--- src/rtl/wb_uart_debug_master.sv ---
// Byte-stream driven Wishbone classic initiator: decodes 'W'/'R' frames from the UART
// receive path, runs one bus cycle and streams the response bytes back to the transmitter.
module wb_uart_debug_master #(
  parameter int unsigned WB_TIMEOUT = 255,
  parameter int unsigned RX_TIMEOUT = 100000
) (
  input  logic        clk,
  input  logic        rst_n,
  input  logic [7:0]  rx_data,
  input  logic        rx_valid,
  output logic [7:0]  tx_data,
  output logic        tx_valid,
  input  logic        tx_ready,
  output logic        wb_cyc_o,
  output logic        wb_stb_o,
  output logic        wb_we_o,
  output logic [31:0] wb_adr_o,
  output logic [31:0] wb_dat_o,
  input  logic [31:0] wb_dat_i,
  input  logic        wb_ack_i,
  output logic        busy,
  output logic        rx_drop
);

  localparam int unsigned WB_CW = (WB_TIMEOUT > 1) ? $clog2(WB_TIMEOUT) : 1;
  localparam int unsigned RX_CW = (RX_TIMEOUT > 1) ? $clog2(RX_TIMEOUT) : 1;
  localparam logic [WB_CW-1:0] WB_LAST = WB_CW'(WB_TIMEOUT - 32'd1);
  localparam logic [WB_CW-1:0] WB_ONE  = WB_CW'(32'd1);
  localparam logic [WB_CW-1:0] WB_ZERO = WB_CW'(32'd0);
  localparam logic [RX_CW-1:0] RX_LAST = RX_CW'(RX_TIMEOUT - 32'd1);
  localparam logic [RX_CW-1:0] RX_ONE  = RX_CW'(32'd1);
  localparam logic [RX_CW-1:0] RX_ZERO = RX_CW'(32'd0);

  localparam logic [7:0] CMD_W = 8'h57;
  localparam logic [7:0] CMD_R = 8'h52;
  localparam logic [7:0] RSP_K = 8'h4B;
  localparam logic [7:0] RSP_E = 8'h45;
  localparam logic [7:0] RSP_D = 8'h44;
  localparam logic [7:0] RSP_Q = 8'h3F;

  typedef enum logic [2:0] {
    ST_IDLE = 3'd0,
    ST_ADDR = 3'd1,
    ST_DATA = 3'd2,
    ST_BUS  = 3'd3,
    ST_RESP = 3'd4
  } state_t;

  state_t           state_r, state_s;
  logic             cmd_we_r, cmd_we_s;
  logic [1:0]       byte_idx_r, byte_idx_s;
  logic [31:0]      adr_sh_r, adr_sh_s;
  logic [31:0]      dat_sh_r, dat_sh_s;
  logic [RX_CW-1:0] rx_idle_r, rx_idle_s;
  logic [WB_CW-1:0] wb_tmo_r, wb_tmo_s;
  logic [31:0]      resp_sh_r, resp_sh_s;
  logic [2:0]       resp_left_r, resp_left_s;
  logic             wb_cyc_r, wb_cyc_s;
  logic             wb_stb_r, wb_stb_s;
  logic             wb_we_r, wb_we_s;
  logic [31:0]      wb_adr_r, wb_adr_s;
  logic [31:0]      wb_dat_r, wb_dat_s;
  logic [7:0]       tx_data_r, tx_data_s;
  logic             tx_valid_r, tx_valid_s;
  logic             busy_r, busy_s;
  logic             rx_drop_r, rx_drop_s;

  // Next-state and next-output computation; every output is the registered copy of these.
  always_comb begin
    state_s     = state_r;
    cmd_we_s    = cmd_we_r;
    byte_idx_s  = byte_idx_r;
    adr_sh_s    = adr_sh_r;
    dat_sh_s    = dat_sh_r;
    rx_idle_s   = rx_idle_r;
    wb_tmo_s    = wb_tmo_r;
    resp_sh_s   = resp_sh_r;
    resp_left_s = resp_left_r;
    wb_cyc_s    = wb_cyc_r;
    wb_stb_s    = wb_stb_r;
    wb_we_s     = wb_we_r;
    wb_adr_s    = wb_adr_r;
    wb_dat_s    = wb_dat_r;
    tx_data_s   = tx_data_r;
    tx_valid_s  = tx_valid_r;
    rx_drop_s   = 1'b0;

    case (state_r)
      ST_IDLE: begin
        if (rx_valid && (rx_data == CMD_W || rx_data == CMD_R)) begin
          cmd_we_s   = (rx_data == CMD_W);
          byte_idx_s = 2'd0;
          rx_idle_s  = RX_ZERO;
          state_s    = ST_ADDR;
        end else if (rx_valid) begin
          tx_data_s   = RSP_Q;
          tx_valid_s  = 1'b1;
          resp_left_s = 3'd0;
          state_s     = ST_RESP;
        end else begin
          state_s = ST_IDLE;
        end
      end

      ST_ADDR, ST_DATA: begin
        if (rx_valid) begin
          rx_idle_s  = RX_ZERO;
          byte_idx_s = byte_idx_r + 2'd1;
          if (state_r == ST_ADDR) begin
            adr_sh_s = {adr_sh_r[23:0], rx_data};
          end else begin
            dat_sh_s = {dat_sh_r[23:0], rx_data};
          end
          if (byte_idx_r != 2'd3) begin
            state_s = state_r;
          end else if (state_r == ST_ADDR && cmd_we_r) begin
            state_s = ST_DATA;
          end else begin
            // Frame complete: launch the bus cycle on the very next clock.
            state_s  = ST_BUS;
            wb_cyc_s = 1'b1;
            wb_stb_s = 1'b1;
            wb_we_s  = cmd_we_r;
            wb_adr_s = adr_sh_s;
            wb_dat_s = cmd_we_r ? dat_sh_s : 32'h0000_0000;
            wb_tmo_s = WB_ZERO;
          end
        end else if (rx_idle_r == RX_LAST) begin
          state_s = ST_IDLE;
        end else begin
          rx_idle_s = rx_idle_r + RX_ONE;
        end
      end

      ST_BUS: begin
        rx_drop_s = rx_valid;
        if (wb_ack_i) begin
          wb_cyc_s   = 1'b0;
          wb_stb_s   = 1'b0;
          wb_we_s    = 1'b0;
          tx_valid_s = 1'b1;
          state_s    = ST_RESP;
          if (cmd_we_r) begin
            tx_data_s   = RSP_K;
            resp_left_s = 3'd0;
          end else begin
            tx_data_s   = RSP_D;
            resp_sh_s   = wb_dat_i;
            resp_left_s = 3'd4;
          end
        end else if (wb_tmo_r == WB_LAST) begin
          wb_cyc_s    = 1'b0;
          wb_stb_s    = 1'b0;
          wb_we_s     = 1'b0;
          tx_data_s   = RSP_E;
          tx_valid_s  = 1'b1;
          resp_left_s = 3'd0;
          state_s     = ST_RESP;
        end else begin
          wb_tmo_s = wb_tmo_r + WB_ONE;
        end
      end

      ST_RESP: begin
        rx_drop_s = rx_valid;
        if (tx_valid_r && tx_ready && resp_left_r == 3'd0) begin
          tx_valid_s = 1'b0;
          state_s    = ST_IDLE;
        end else if (tx_valid_r && tx_ready) begin
          tx_data_s   = resp_sh_r[31:24];
          resp_sh_s   = {resp_sh_r[23:0], 8'h00};
          resp_left_s = resp_left_r - 3'd1;
        end else begin
          state_s = ST_RESP;
        end
      end

      default: begin
        state_s    = ST_IDLE;
        wb_cyc_s   = 1'b0;
        wb_stb_s   = 1'b0;
        wb_we_s    = 1'b0;
        tx_valid_s = 1'b0;
      end
    endcase

    busy_s = (state_s != ST_IDLE);
  end

  // State and output registers; reset clears everything without waiting for a clock.
  always_ff @(posedge clk or negedge rst_n) begin
    if (!rst_n) begin
      state_r     <= ST_IDLE;
      cmd_we_r    <= 1'b0;
      byte_idx_r  <= 2'd0;
      adr_sh_r    <= 32'h0000_0000;
      dat_sh_r    <= 32'h0000_0000;
      rx_idle_r   <= RX_ZERO;
      wb_tmo_r    <= WB_ZERO;
      resp_sh_r   <= 32'h0000_0000;
      resp_left_r <= 3'd0;
      wb_cyc_r    <= 1'b0;
      wb_stb_r    <= 1'b0;
      wb_we_r     <= 1'b0;
      wb_adr_r    <= 32'h0000_0000;
      wb_dat_r    <= 32'h0000_0000;
      tx_data_r   <= 8'h00;
      tx_valid_r  <= 1'b0;
      busy_r      <= 1'b0;
      rx_drop_r   <= 1'b0;
    end else begin
      state_r     <= state_s;
      cmd_we_r    <= cmd_we_s;
      byte_idx_r  <= byte_idx_s;
      adr_sh_r    <= adr_sh_s;
      dat_sh_r    <= dat_sh_s;
      rx_idle_r   <= rx_idle_s;
      wb_tmo_r    <= wb_tmo_s;
      resp_sh_r   <= resp_sh_s;
      resp_left_r <= resp_left_s;
      wb_cyc_r    <= wb_cyc_s;
      wb_stb_r    <= wb_stb_s;
      wb_we_r     <= wb_we_s;
      wb_adr_r    <= wb_adr_s;
      wb_dat_r    <= wb_dat_s;
      tx_data_r   <= tx_data_s;
      tx_valid_r  <= tx_valid_s;
      busy_r      <= busy_s;
      rx_drop_r   <= rx_drop_s;
    end
  end

  assign wb_cyc_o = wb_cyc_r;
  assign wb_stb_o = wb_stb_r;
  assign wb_we_o  = wb_we_r;
  assign wb_adr_o = wb_adr_r;
  assign wb_dat_o = wb_dat_r;
  assign tx_data  = tx_data_r;
  assign tx_valid = tx_valid_r;
  assign busy     = busy_r;
  assign rx_drop  = rx_drop_r;

endmodule

--- config.mk ---
export PLATFORM = ihp-sg13g2
export DESIGN_NAME = wb_uart_debug_master
export DESIGN_NICKNAME = d
export VERILOG_FILES = /design/src/rtl/wb_uart_debug_master.sv
export SDC_FILE = /design/constraint.sdc
export NUM_CORES = 1
export LEC_CHECK = 0
export BUFFER_PORTS_ARGS = -buffer_cell sg13g2_buf_4
export CORE_AREA = 18 18 207 191
export CTS_BUF_LIST = sg13g2_buf_16
export DETAILED_ROUTE_END_ITERATION = 8
export DIE_AREA = 0 0 225 209
export HOLD_SLACK_MARGIN = 0.08
export PLACE_DENSITY = 0.76
export SLEW_MARGIN = 5
export SYNTH_ARGS = -nofsm -noshare
export SYNTH_HDL_FRONTEND = slang
export SYNTH_SLANG_ARGS = --single-unit
--- constraint.sdc ---
create_clock -name clk -period 1.5 [get_ports clk]
set_input_delay 0.3 -clock clk [delete_from_list [all_inputs] [get_ports clk]]
set_output_delay 0.3 -clock clk [all_outputs]
set_load 0.005 [all_outputs]
==> impl_metrics.csv, run 1 <==
group,metric,value,unit
timing,finalSetupViolCount,0,
global_routing,grt_pass1_vias,6822,
placement,hpwl,22.0,mm
die,die_h,209,um
die,initial_core_util,54.9,%
timing,whs,0.247,ns
final_layout,final_common_cell,"mux2_1",
die,die_width,225,um
final_layout,synthToLayoutAreaGrowth,21.6,%
detailed_routing,routed_via_density,6.16,
placement,dpl.cell_count,1001,
final_layout,final_cell_mix,"211 x mux2_1, 207 x dfrbpq_1, 125 x buf_4",
synthesis,syn-mean-instance-area,21.6,sq um
detailed_routing,via_count,6383,
final_layout,drive_gt1_share,19.2,%
synthesis,seq_area_frac_synth,57.5,%
detailed_routing,detail-route-antenna-nets,0,
synthesis,synthesis.area,0.0176,sq mm
timing,fin_setup_tns,0,ns
die,pin_count,123,
setup_path,cp_max_fo,6,
synthesis,yosys_warnings,1,
timing,final_hold_viol_count,0,
detailed_routing,wl_metal3,13.0,mm
global_routing,grt_max_degree,9,
timing,max_freq,715,MHz
clock_tree,cts_buffer_depth,3,
timing,drv_fanout,0,
detailed_routing,wl_per_cell,28.1,um
final_layout,stdcell_count,1037,
power,peakVddDrop,7.95,mV
setup_path,end_kind,"register",
flow_run,maxCapViolCount,0,
setup_path,arrival,1.51,ns
timing,rsz0062_at_grt,"false",
power,power.density,673,mW/mm^2
clock_tree,cts_htree_levels,2,
die,nWellTaps,0,
power,power,14.4,mW
final_layout,final_util,66.8,%
die,coreArea,0.0321,sq mm
clock_tree,clkSinkCount,207,
setup_path,startpoint_type,"register",
placement,io_buffers,122,
detailed_routing,wirelength,29.1,mm
hold_path,hp-class,"input port to register",
synthesis,ys_ff_latch,207,
timing,setup_slack,0.101,ns
timing,period_needed,1.40,ns
placement,place_congestion,0.542,
run_status,run_status,"completed",
timing,fin_worst_skew,0.00516,ns
final_layout,nets,1081,
clock_tree,tritoncts,"built",
clock_tree,clkTransAtPathRegs,0.03,ns
timing,slew_violations,0,
die,row_count,45,
timing,relSlewSlack,87.3,%
placement,dp_slack,0.0247,ns
clock_tree,cts_hold_buf,0,
placement,place_area,0.0199,sq mm
detailed_routing,drc_errors,0,
final_layout,antenna_cells,0,
clock_tree,cts_made_buffers,31,
global_routing,grt_pass1_wl,46.0,mm
setup_path,worstSetupPathType,"register to register",
synthesis,yosysUniqueCellTypes,31,
global_routing,overflow,0,
clock_tree,clk_latency,0.25,ns
detailed_routing,drtIter0Drc,257,
global_routing,track_usage,8.07,%
detailed_routing,wl_metal2,15.8,mm
final_layout,final_area,0.0214,sq mm
setup_path,required,1.61,ns
synthesis,syn_inst,817,
timing,tightest_slew,0.319,ns
detailed_routing,drt_first_pass_iters,4,
die,die-area,0.0470,sq mm
detailed_routing,wl_metal4,344,um
timing,fin_crit_sh,93.3,%
synthesis,syn-num-nets,862,
global_routing,antenna_found_initial,0,
clock_tree,root_buffer,"buf_16",
power,p_leak,847,nW
[cell families (layout without fill, tap and decap cells)]
| group | Yosys count | in the layout | share of synthesized area (%) |
|---|---|---|---|
| buffers and inverters | 125 | 345 | 5.48 |
| XOR/XNOR | 4 | 4 | 0.329 |
| AO/OA/AOI/OAI | 128 | 128 | 7.36 |
| multiplexers | 211 | 211 | 21.7 |
| AND/OR/NAND/NOR | 142 | 142 | 7.58 |
| flip-flops | 207 | 207 | 57.5 |
[layout make-up]
cell class	count	area, sq um
fillers	1419	10700
flip-flops and latches	207	10100
multi-input cells	485	6520
repair buffers	249	2930
clock buffers	33	1500
inverters	62	337
clock inverters	1	5.44
[worst max-delay path, stage by stage, from the launching register on]
cell      delay, ns
dfrbpq_1       0.21
buf_1          0.13
nor2_1         0.20
nand2_1        0.25
buf_1          0.20
mux2_1         0.16
nor2_1         0.03
a21oi_1        0.07
[worst paths after layout]
kind / start / end / slack [ns] / cells past startpoint
worst max-delay path: state_r[1] / resp_sh_r[24] / 0.10 / 7
worst min-delay path: wb_dat_i[0] / resp_sh_r[0] / 0.25 / 3
worst max register to register: state_r[1] / resp_sh_r[24] / 0.10 / 7
worst min register to register: resp_sh_r[25] / resp_sh_r[25] / 0.29 / 2
max in group asynchronous: rst_n / wb_dat_o[29] / 0.70 / 4
min in group asynchronous: rst_n / tx_data[7] / 0.36 / 2
[per-layer routing]
layer | global-route usage [%] | share of wire [%] | vias to the layer above
Metal1 | - | - | 3477
Metal2 | 20.0 | 54 | 2824
Metal3 | 13.0 | 44 | 80
Metal4 | 0.00925 | 1.2 | 2
Metal5 | 0 | 0.021 | -
[where the power goes]
part	internal (mW)	switching [mW]	total [mW]
sequential	8.12	0.174	8.29
combinational	0.795	0.559	1.35
clock	3.20	1.59	4.79
total	12.1	2.32	14.4
[what timing repair did]
action	CTS	global route
setup endpoints to repair	0	13
resized for setup	0	1
setup buffers	0	2
[state kept, by name, summed over array words and instances (netlist names)]
| signal | flops |
|---|---|
| cmd_we_r | 1 |
| wb_stb_o | 1 |
| dat_sh_r | 32 |
| wb_dat_o | 32 |
| wb_tmo_r | 8 |
| wb_adr_o | 32 |
| state_r | 3 |
| adr_sh_r | 32 |
| wb_we_o | 1 |
| busy | 1 |
| rx_drop | 1 |
| tx_data | 8 |
| resp_sh_r | 32 |
| rx_idle_r | 17 |
| byte_idx_r | 2 |
| resp_left_r | 3 |
| tx_valid | 1 |
[Yosys cell counts]
library cell / number / area [sq um]
a21o_1: 14 / 178
buf_1: 31 / 225
or4_1: 4 / 58.1
a21oi_1: 31 / 281
buf_16: 1 / 45.4
o21ai_1: 35 / 318
inv_1: 62 / 337
nand3b_1: 3 / 38.1
nor3_1: 5 / 45.4
and2_1: 15 / 136
nor4_2: 4 / 87.1
or2_1: 2 / 18.1
nand3_1: 12 / 109
nor2b_1: 6 / 54.4
nor2_1: 27 / 196
nand2_1: 34 / 247
and4_1: 1 / 14.5
buf_2: 22 / 200
and3_1: 4 / 50.8
nand2b_1: 7 / 63.5
xnor2_1: 2 / 29.0
dfrbpq_1: 207 / 10100
nor3_2: 2 / 32.7
mux2_1: 211 / 3830
xor2_1: 2 / 29.0
nor2_2: 1 / 10.9
nand4_1: 9 / 98.0
buf_4: 6 / 87.1
a22oi_1: 48 / 521
or3_1: 6 / 76.2
buf_8: 3 / 70.8
Power figures use the tool's default switching activity.
==> run 2: changes to the inputs <==
--- a/config.mk
+++ b/config.mk
@@ -5,13 +5,13 @@
 export SDC_FILE = /design/constraint.sdc
 export NUM_CORES = 1
 export LEC_CHECK = 0
-export BUFFER_PORTS_ARGS = -buffer_cell sg13g2_buf_4
 export CORE_AREA = 18 18 207 191
 export CTS_BUF_LIST = sg13g2_buf_16
 export DETAILED_ROUTE_END_ITERATION = 8
 export DIE_AREA = 0 0 225 209
+export DONT_BUFFER_PORTS = 1
 export HOLD_SLACK_MARGIN = 0.08
-export PLACE_DENSITY = 0.76
+export PLACE_DENSITY = 0.71
 export SLEW_MARGIN = 5
 export SYNTH_ARGS = -nofsm -noshare
 export SYNTH_HDL_FRONTEND = slang
==> run 2 against run 1 <==
Net effect:
- cell area down 10%
- count of clock-buffer cells in the layout unchanged
- global-route usage down 0.17 points
- first-iteration DRC count up 44%
- register-to-register slack about the same
- largest power group unchanged
- highest routed layer is now Metal4
==> impl_metrics.csv, run 2 (synthesis gave the netlist of run 1 again) <==
group,metric,value,unit
run_status,run_status,"completed",
final_layout,nets,913,
detailed_routing,detail-route-antenna-nets,0,
power,combPwrFrac,7.4,%
final_layout,synthToLayoutAreaGrowth,9.07,%
clock_tree,root_buffer,"buf_16",
die,pin_count,123,
power,p_leak,948,nW
clock_tree,tritoncts,"built",
power,power.internal,11.9,mW
timing,relSlewSlack,86.4,%
flow_run,maxCapViolCount,0,
detailed_routing,wl_per_cell,33.1,um
global_routing,grt_pass1_vias,6349,
final_layout,stdcell_count,869,
die,die_h,209,um
detailed_routing,wl_metal4,458,um
detailed_routing,routed_via_density,6.99,
global_routing,antenna_found_initial,0,
timing,finalSetupViolCount,0,
power,peakVddDrop,5.06,mV
setup_path,worstSetupPathType,"register to register",
placement,io_buffers,0,
clock_tree,clkTransAtPathRegs,0.03,ns
setup_path,cp_max_fo,8,
die,nWellTaps,0,
timing,max_freq,722,MHz
detailed_routing,dr.max_layer_used,"Metal4",
timing,setup_slack,0.115,ns
placement,dpl.cell_count,831,
final_layout,multiInputGateArea,0.00653,sq mm
setup_path,required,1.63,ns
final_layout,antenna_cells,0,
die,initial_core_util,54.9,%
timing,drv_fanout,0,
detailed_routing,drc_errors,0,
timing,fin_crit_sh,92.4,%
power,pwr-share-clk,33.8,%
clock_tree,clk_latency,0.25,ns
final_layout,num-fill-cells,1511,
die,row_count,45,
power,power.density,736,mW/mm^2
power,pwr-share-seq,58.8,%
placement,hpwl,20.6,mm
final_layout,regArea,0.0101,sq mm
hold_path,hp-class,"input port to register",
global_routing,overflow,0,
global_routing,grt_pass1_wl,44.5,mm
clock_tree,cts_made_buffers,31,
timing,final_hold_viol_count,0,
setup_path,startpoint_type,"register",
global_routing,track_usage,7.90,%
detailed_routing,wirelength,28.8,mm
placement,place_congestion,0.562,
timing,rsz0062_at_grt,"false",
detailed_routing,wl_metal3,12.6,mm
timing,fin_worst_skew,0.00548,ns
timing,slew_violations,0,
detailed_routing,wl_metal2,15.7,mm
detailed_routing,drtIter0Drc,371,
setup_path,arrival,1.51,ns
clock_tree,cts_buffer_depth,3,
detailed_routing,drt_first_pass_iters,4,
final_layout,drive_gt1_share,8.06,%
power,switching_share,15.8,%
global_routing,grt_max_degree,208,
die,die_width,225,um
die,coreArea,0.0321,sq mm
clock_tree,clkSinkCount,207,
detailed_routing,via_count,6077,
final_layout,final_cell_mix,"211 x mux2_1, 207 x dfrbpq_1, 63 x inv_1",
clock_tree,cts_htree_levels,2,
power,power_switching,2.23,mW
placement,dp_slack,-0.0610,ns
die,die-area,0.0470,sq mm
timing,period_needed,1.39,ns
setup_path,end_kind,"register",
timing,tightest_slew,0.341,ns
final_layout,final_common_cell,"mux2_1",
## run 2: critical path: stages (launching register included)
cell      delay [ns]
dfrbpq_1        0.22
nor2b_1         0.20
and2_2          0.19
buf_2           0.16
buf_2           0.17
mux2_1          0.19
a22oi_1         0.09
inv_1           0.05
## run 2: repair_timing
item	4_1_cts	5_1_grt
pin swaps	0	2
cloned	0	0
setup endpoints to repair	7	8
gates resized for setup	1	3
setup buffers	0	4
hold buffers	0	0
## run 2: path summary, 6_finish.rpt
kind | slack, ns | startpoint | cells past startpoint | to
max in group asynchronous | 1.10 | rst_n | 0 | resp_sh_r[23]
max reg2reg | 0.11 | state_r[0] | 7 | wb_dat_o[25]
min in group asynchronous | 0.21 | rst_n | 0 | rx_idle_r[9]
max | 0.11 | state_r[0] | 7 | wb_dat_o[25]
min reg2reg | 0.30 | resp_sh_r[29] | 2 | resp_sh_r[29]
min | 0.18 | rx_data[3] | 1 | adr_sh_r[3]
## run 2: final cells by class
cell class | instances | area share [%]
flip-flops and latches | 207 | 52.7
multi-input cells | 485 | 34.0
clock buffers | 33 | 7.79
repair buffers | 81 | 3.70
inverters | 62 | 1.76
clock inverters | 1 | 0.0283
## run 2: through the flow
| step | hold slack (ns) | total power [mW] | TNS [ns] | area, sq um | utilization [%] |
|---|---|---|---|---|---|
| after floorplan | 0.269 | 9.21 | 0 | 17600 | - |
| after global placement | 0.283 | 9.38 | 0 | 17700 | 55.1 |
| after detailed placement | 0.288 | 9.43 | -0.283 | 17700 | 55.1 |
| after CTS | 0.158 | 14.2 | 0 | 19200 | 59.8 |
| after global routing | 0.154 | 14.5 | 0 | 19200 | 59.9 |
| final | 0.180 | 14.2 | 0 | 19200 | 59.9 |
## run 2: routing by layer
metal / vias up / track usage [%]
Metal1: 3144 / -
Metal2: 2844 / 20.2
Metal3: 89 / 12.2
Metal4: 0 / 0.0278
Metal5: - / 0
## run 2: power by group through the flow
stage	sequential [mW]	combinational, mW	clock, mW
floorplan	8.29	0.922	0
finish	8.32	1.04	4.79
global route	8.37	1.14	5.00
detailed placement	8.39	1.04	0
global placement	8.38	1.00	0
CTS	8.34	1.03	4.82
==> run 3: changes to the inputs <==
==> constraint.sdc (replaced) <==
create_clock -name clk -period 1.35 [get_ports clk]
set_input_delay 0.135 -clock clk [delete_from_list [all_inputs] [get_ports clk]]
set_output_delay 0.135 -clock clk [all_outputs]
set_load 0.005 [all_outputs]
==> run 3 against run 2 <==
Net effect:
- sequential cell count unchanged
- sequential power up 11%
- largest power group unchanged
- global-route usage up 0.26 points
- wire length up 3.1%
- critical path type unchanged
- cell count up 4.1%
- critical endpoint is now adr_sh_r[2]
- critical path depth down 1
- via count up 1.8%
- clock power up 11%
- setup slack worse by 0.050 ns
- count of clock-buffer cells in the layout unchanged
- sequential share of layout area down 1.6 points
- utilization up 1.8 points
==> impl_metrics.csv, run 3 (synthesis gave the netlist of run 1 again) <==
group,metric,value,unit
timing,slew_violations,0,
power,power,15.8,mW
timing,period_needed,1.28,ns
detailed_routing,drc_errors,0,
timing,fin_worst_skew,0.00654,ns
final_layout,final_cell_mix,"211 x mux2_1, 207 x dfrbpq_1, 63 x inv_1",
final_layout,synthToLayoutAreaGrowth,12.4,%
global_routing,antenna_found_initial,0,
setup_path,r2r-start,"state_r[1]",
final_layout,antenna_cells,0,
die,initial_core_util,54.9,%
setup_path,cp_max_fo,8,
global_routing,grt_pass1_wl,45.9,mm
detailed_routing,wl_metal2,16.5,mm
placement,hpwl,20.4,mm
power,power.density,798,mW/mm^2
detailed_routing,wl_metal3,12.6,mm
final_layout,num-fill-cells,1476,
setup_path,worstSetupPathType,"register to register",
detailed_routing,dr.max_layer_used,"Metal4",
timing,drv_fanout,0,
timing,rsz0062_at_grt,"true",
final_layout,final_common_cell,"mux2_1",
global_routing,track_usage,8.16,%
timing,finalSetupViolCount,0,
clock_tree,cts_buffer_depth,3,
die,pin_count,123,
detailed_routing,wl_per_cell,32.8,um
setup_path,end_kind,"register",
setup_path,r2r_end,"adr_sh_r[2]",
run_status,run_status,"completed",
global_routing,grt_pass1_vias,6388,
setup_path,required,1.47,ns
detailed_routing,wl_metal4,494,um
placement,place_area,0.0178,sq mm
setup_path,startpoint_type,"register",
detailed_routing,detail-route-antenna-nets,0,
placement,place_congestion,0.563,
timing,tightest_slew,0.393,ns
die,row_count,45,
timing,fin_setup_tns,0,ns
setup_path,r2r_cells,6,
timing,relSlewSlack,84.3,%
detailed_routing,wirelength,29.6,mm
clock_tree,clkTransAtPathRegs,0.03,ns
detailed_routing,drtIter0Drc,353,
setup_path,arrival,1.41,ns
die,nWellTaps,0,
setup_path,r2r_slack,0.07,ns
detailed_routing,drt_first_pass_iters,4,
timing,max_freq,778,MHz
clock_tree,tritoncts,"built",
final_layout,nets,949,
placement,io_buffers,0,
detailed_routing,routed_via_density,6.84,
power,peakVddDrop,27.4,mV
die,coreArea,0.0321,sq mm
global_routing,grt_max_degree,208,
final_layout,final_area,0.0198,sq mm
detailed_routing,via_count,6186,
final_layout,drive_gt1_share,9.94,%
clock_tree,clkSinkCount,207,
clock_tree,clk_latency,0.25,ns
die,die_width,225,um
hold_path,hp-class,"input port to async pin",
clock_tree,cts_htree_levels,2,
timing,final_hold_viol_count,0,
die,die_h,209,um
die,die-area,0.0470,sq mm
clock_tree,cts_made_buffers,31,
power,p_leak,920,nW
global_routing,overflow,0,
flow_run,maxCapViolCount,0,
timing,fin_crit_sh,95.2,%
clock_tree,root_buffer,"buf_16",
run 3: repair_timing:
action | CTS | global route
gates cloned | 0 | 0
resized for setup | 1 | 18
setup endpoints to repair | 15 | 138
hold buffers | 24 | 1
pin swaps | 0 | 5
setup buffers | 0 | 3
endpoints found under the hold margin | 31 | 1
run 3: report_power, final:
group,internal (mW),switching [mW]
combinational,0.756,0.510
clock,3.55,1.75
sequential,9.02,0.226
total,13.3,2.48
run 3: final cells by class:
cell class / count / area, sq um / share of cell area [%]
timing repair buffer: 117 / 1290 / 6.53
sequential: 207 / 10100 / 51.2
clock inverter: 1 / 5.44 / 0.0275
clock buffer: 33 / 1500 / 7.55
inverter: 62 / 337 / 1.70
multi-input combinational: 485 / 6540 / 33.0
run 3: worst max-delay path, cell delays in order (launching register included):
cell and delay, ns:
dfrbpq_1 0.26, xor2_1 0.17, and2_2 0.17, and2_1 0.14
buf_8 0.10, buf_2 0.14, mux2_1 0.18
run 3: per-stage QoR:
step	utilization, %	setup slack, ns	instances	hold slack, ns
2_1_floorplan	-	0.113	817	0.232
3_3_place_gp	55.5	0.0452	843	0.264
3_5_place_dp	55.5	-0.0244	843	0.266
4_1_cts	61.4	0.00989	901	0.0802
5_1_grt	61.8	-0.00897	905	0.0826
6_report	61.8	0.0650	905	0.0487
run 3: how the worst max path moves through the flow:
stage                              start            end
after floorplan               state_r[0]    wb_adr_o[2]
after global placement        state_r[1]  resp_sh_r[14]
after detailed placement  resp_left_r[0]  resp_sh_r[21]
after CTS                    wb_tmo_r[4]     tx_data[6]
after global routing          state_r[0]  resp_sh_r[14]
final                         state_r[1]    adr_sh_r[2]
run 3: layer usage:
metal   vias to the layer above  GRT usage [%]
Metal5                        -              0
Metal1                     3203              -
Metal2                     2894           21.4
Metal3                       89           12.2
Metal4                        0         0.0555
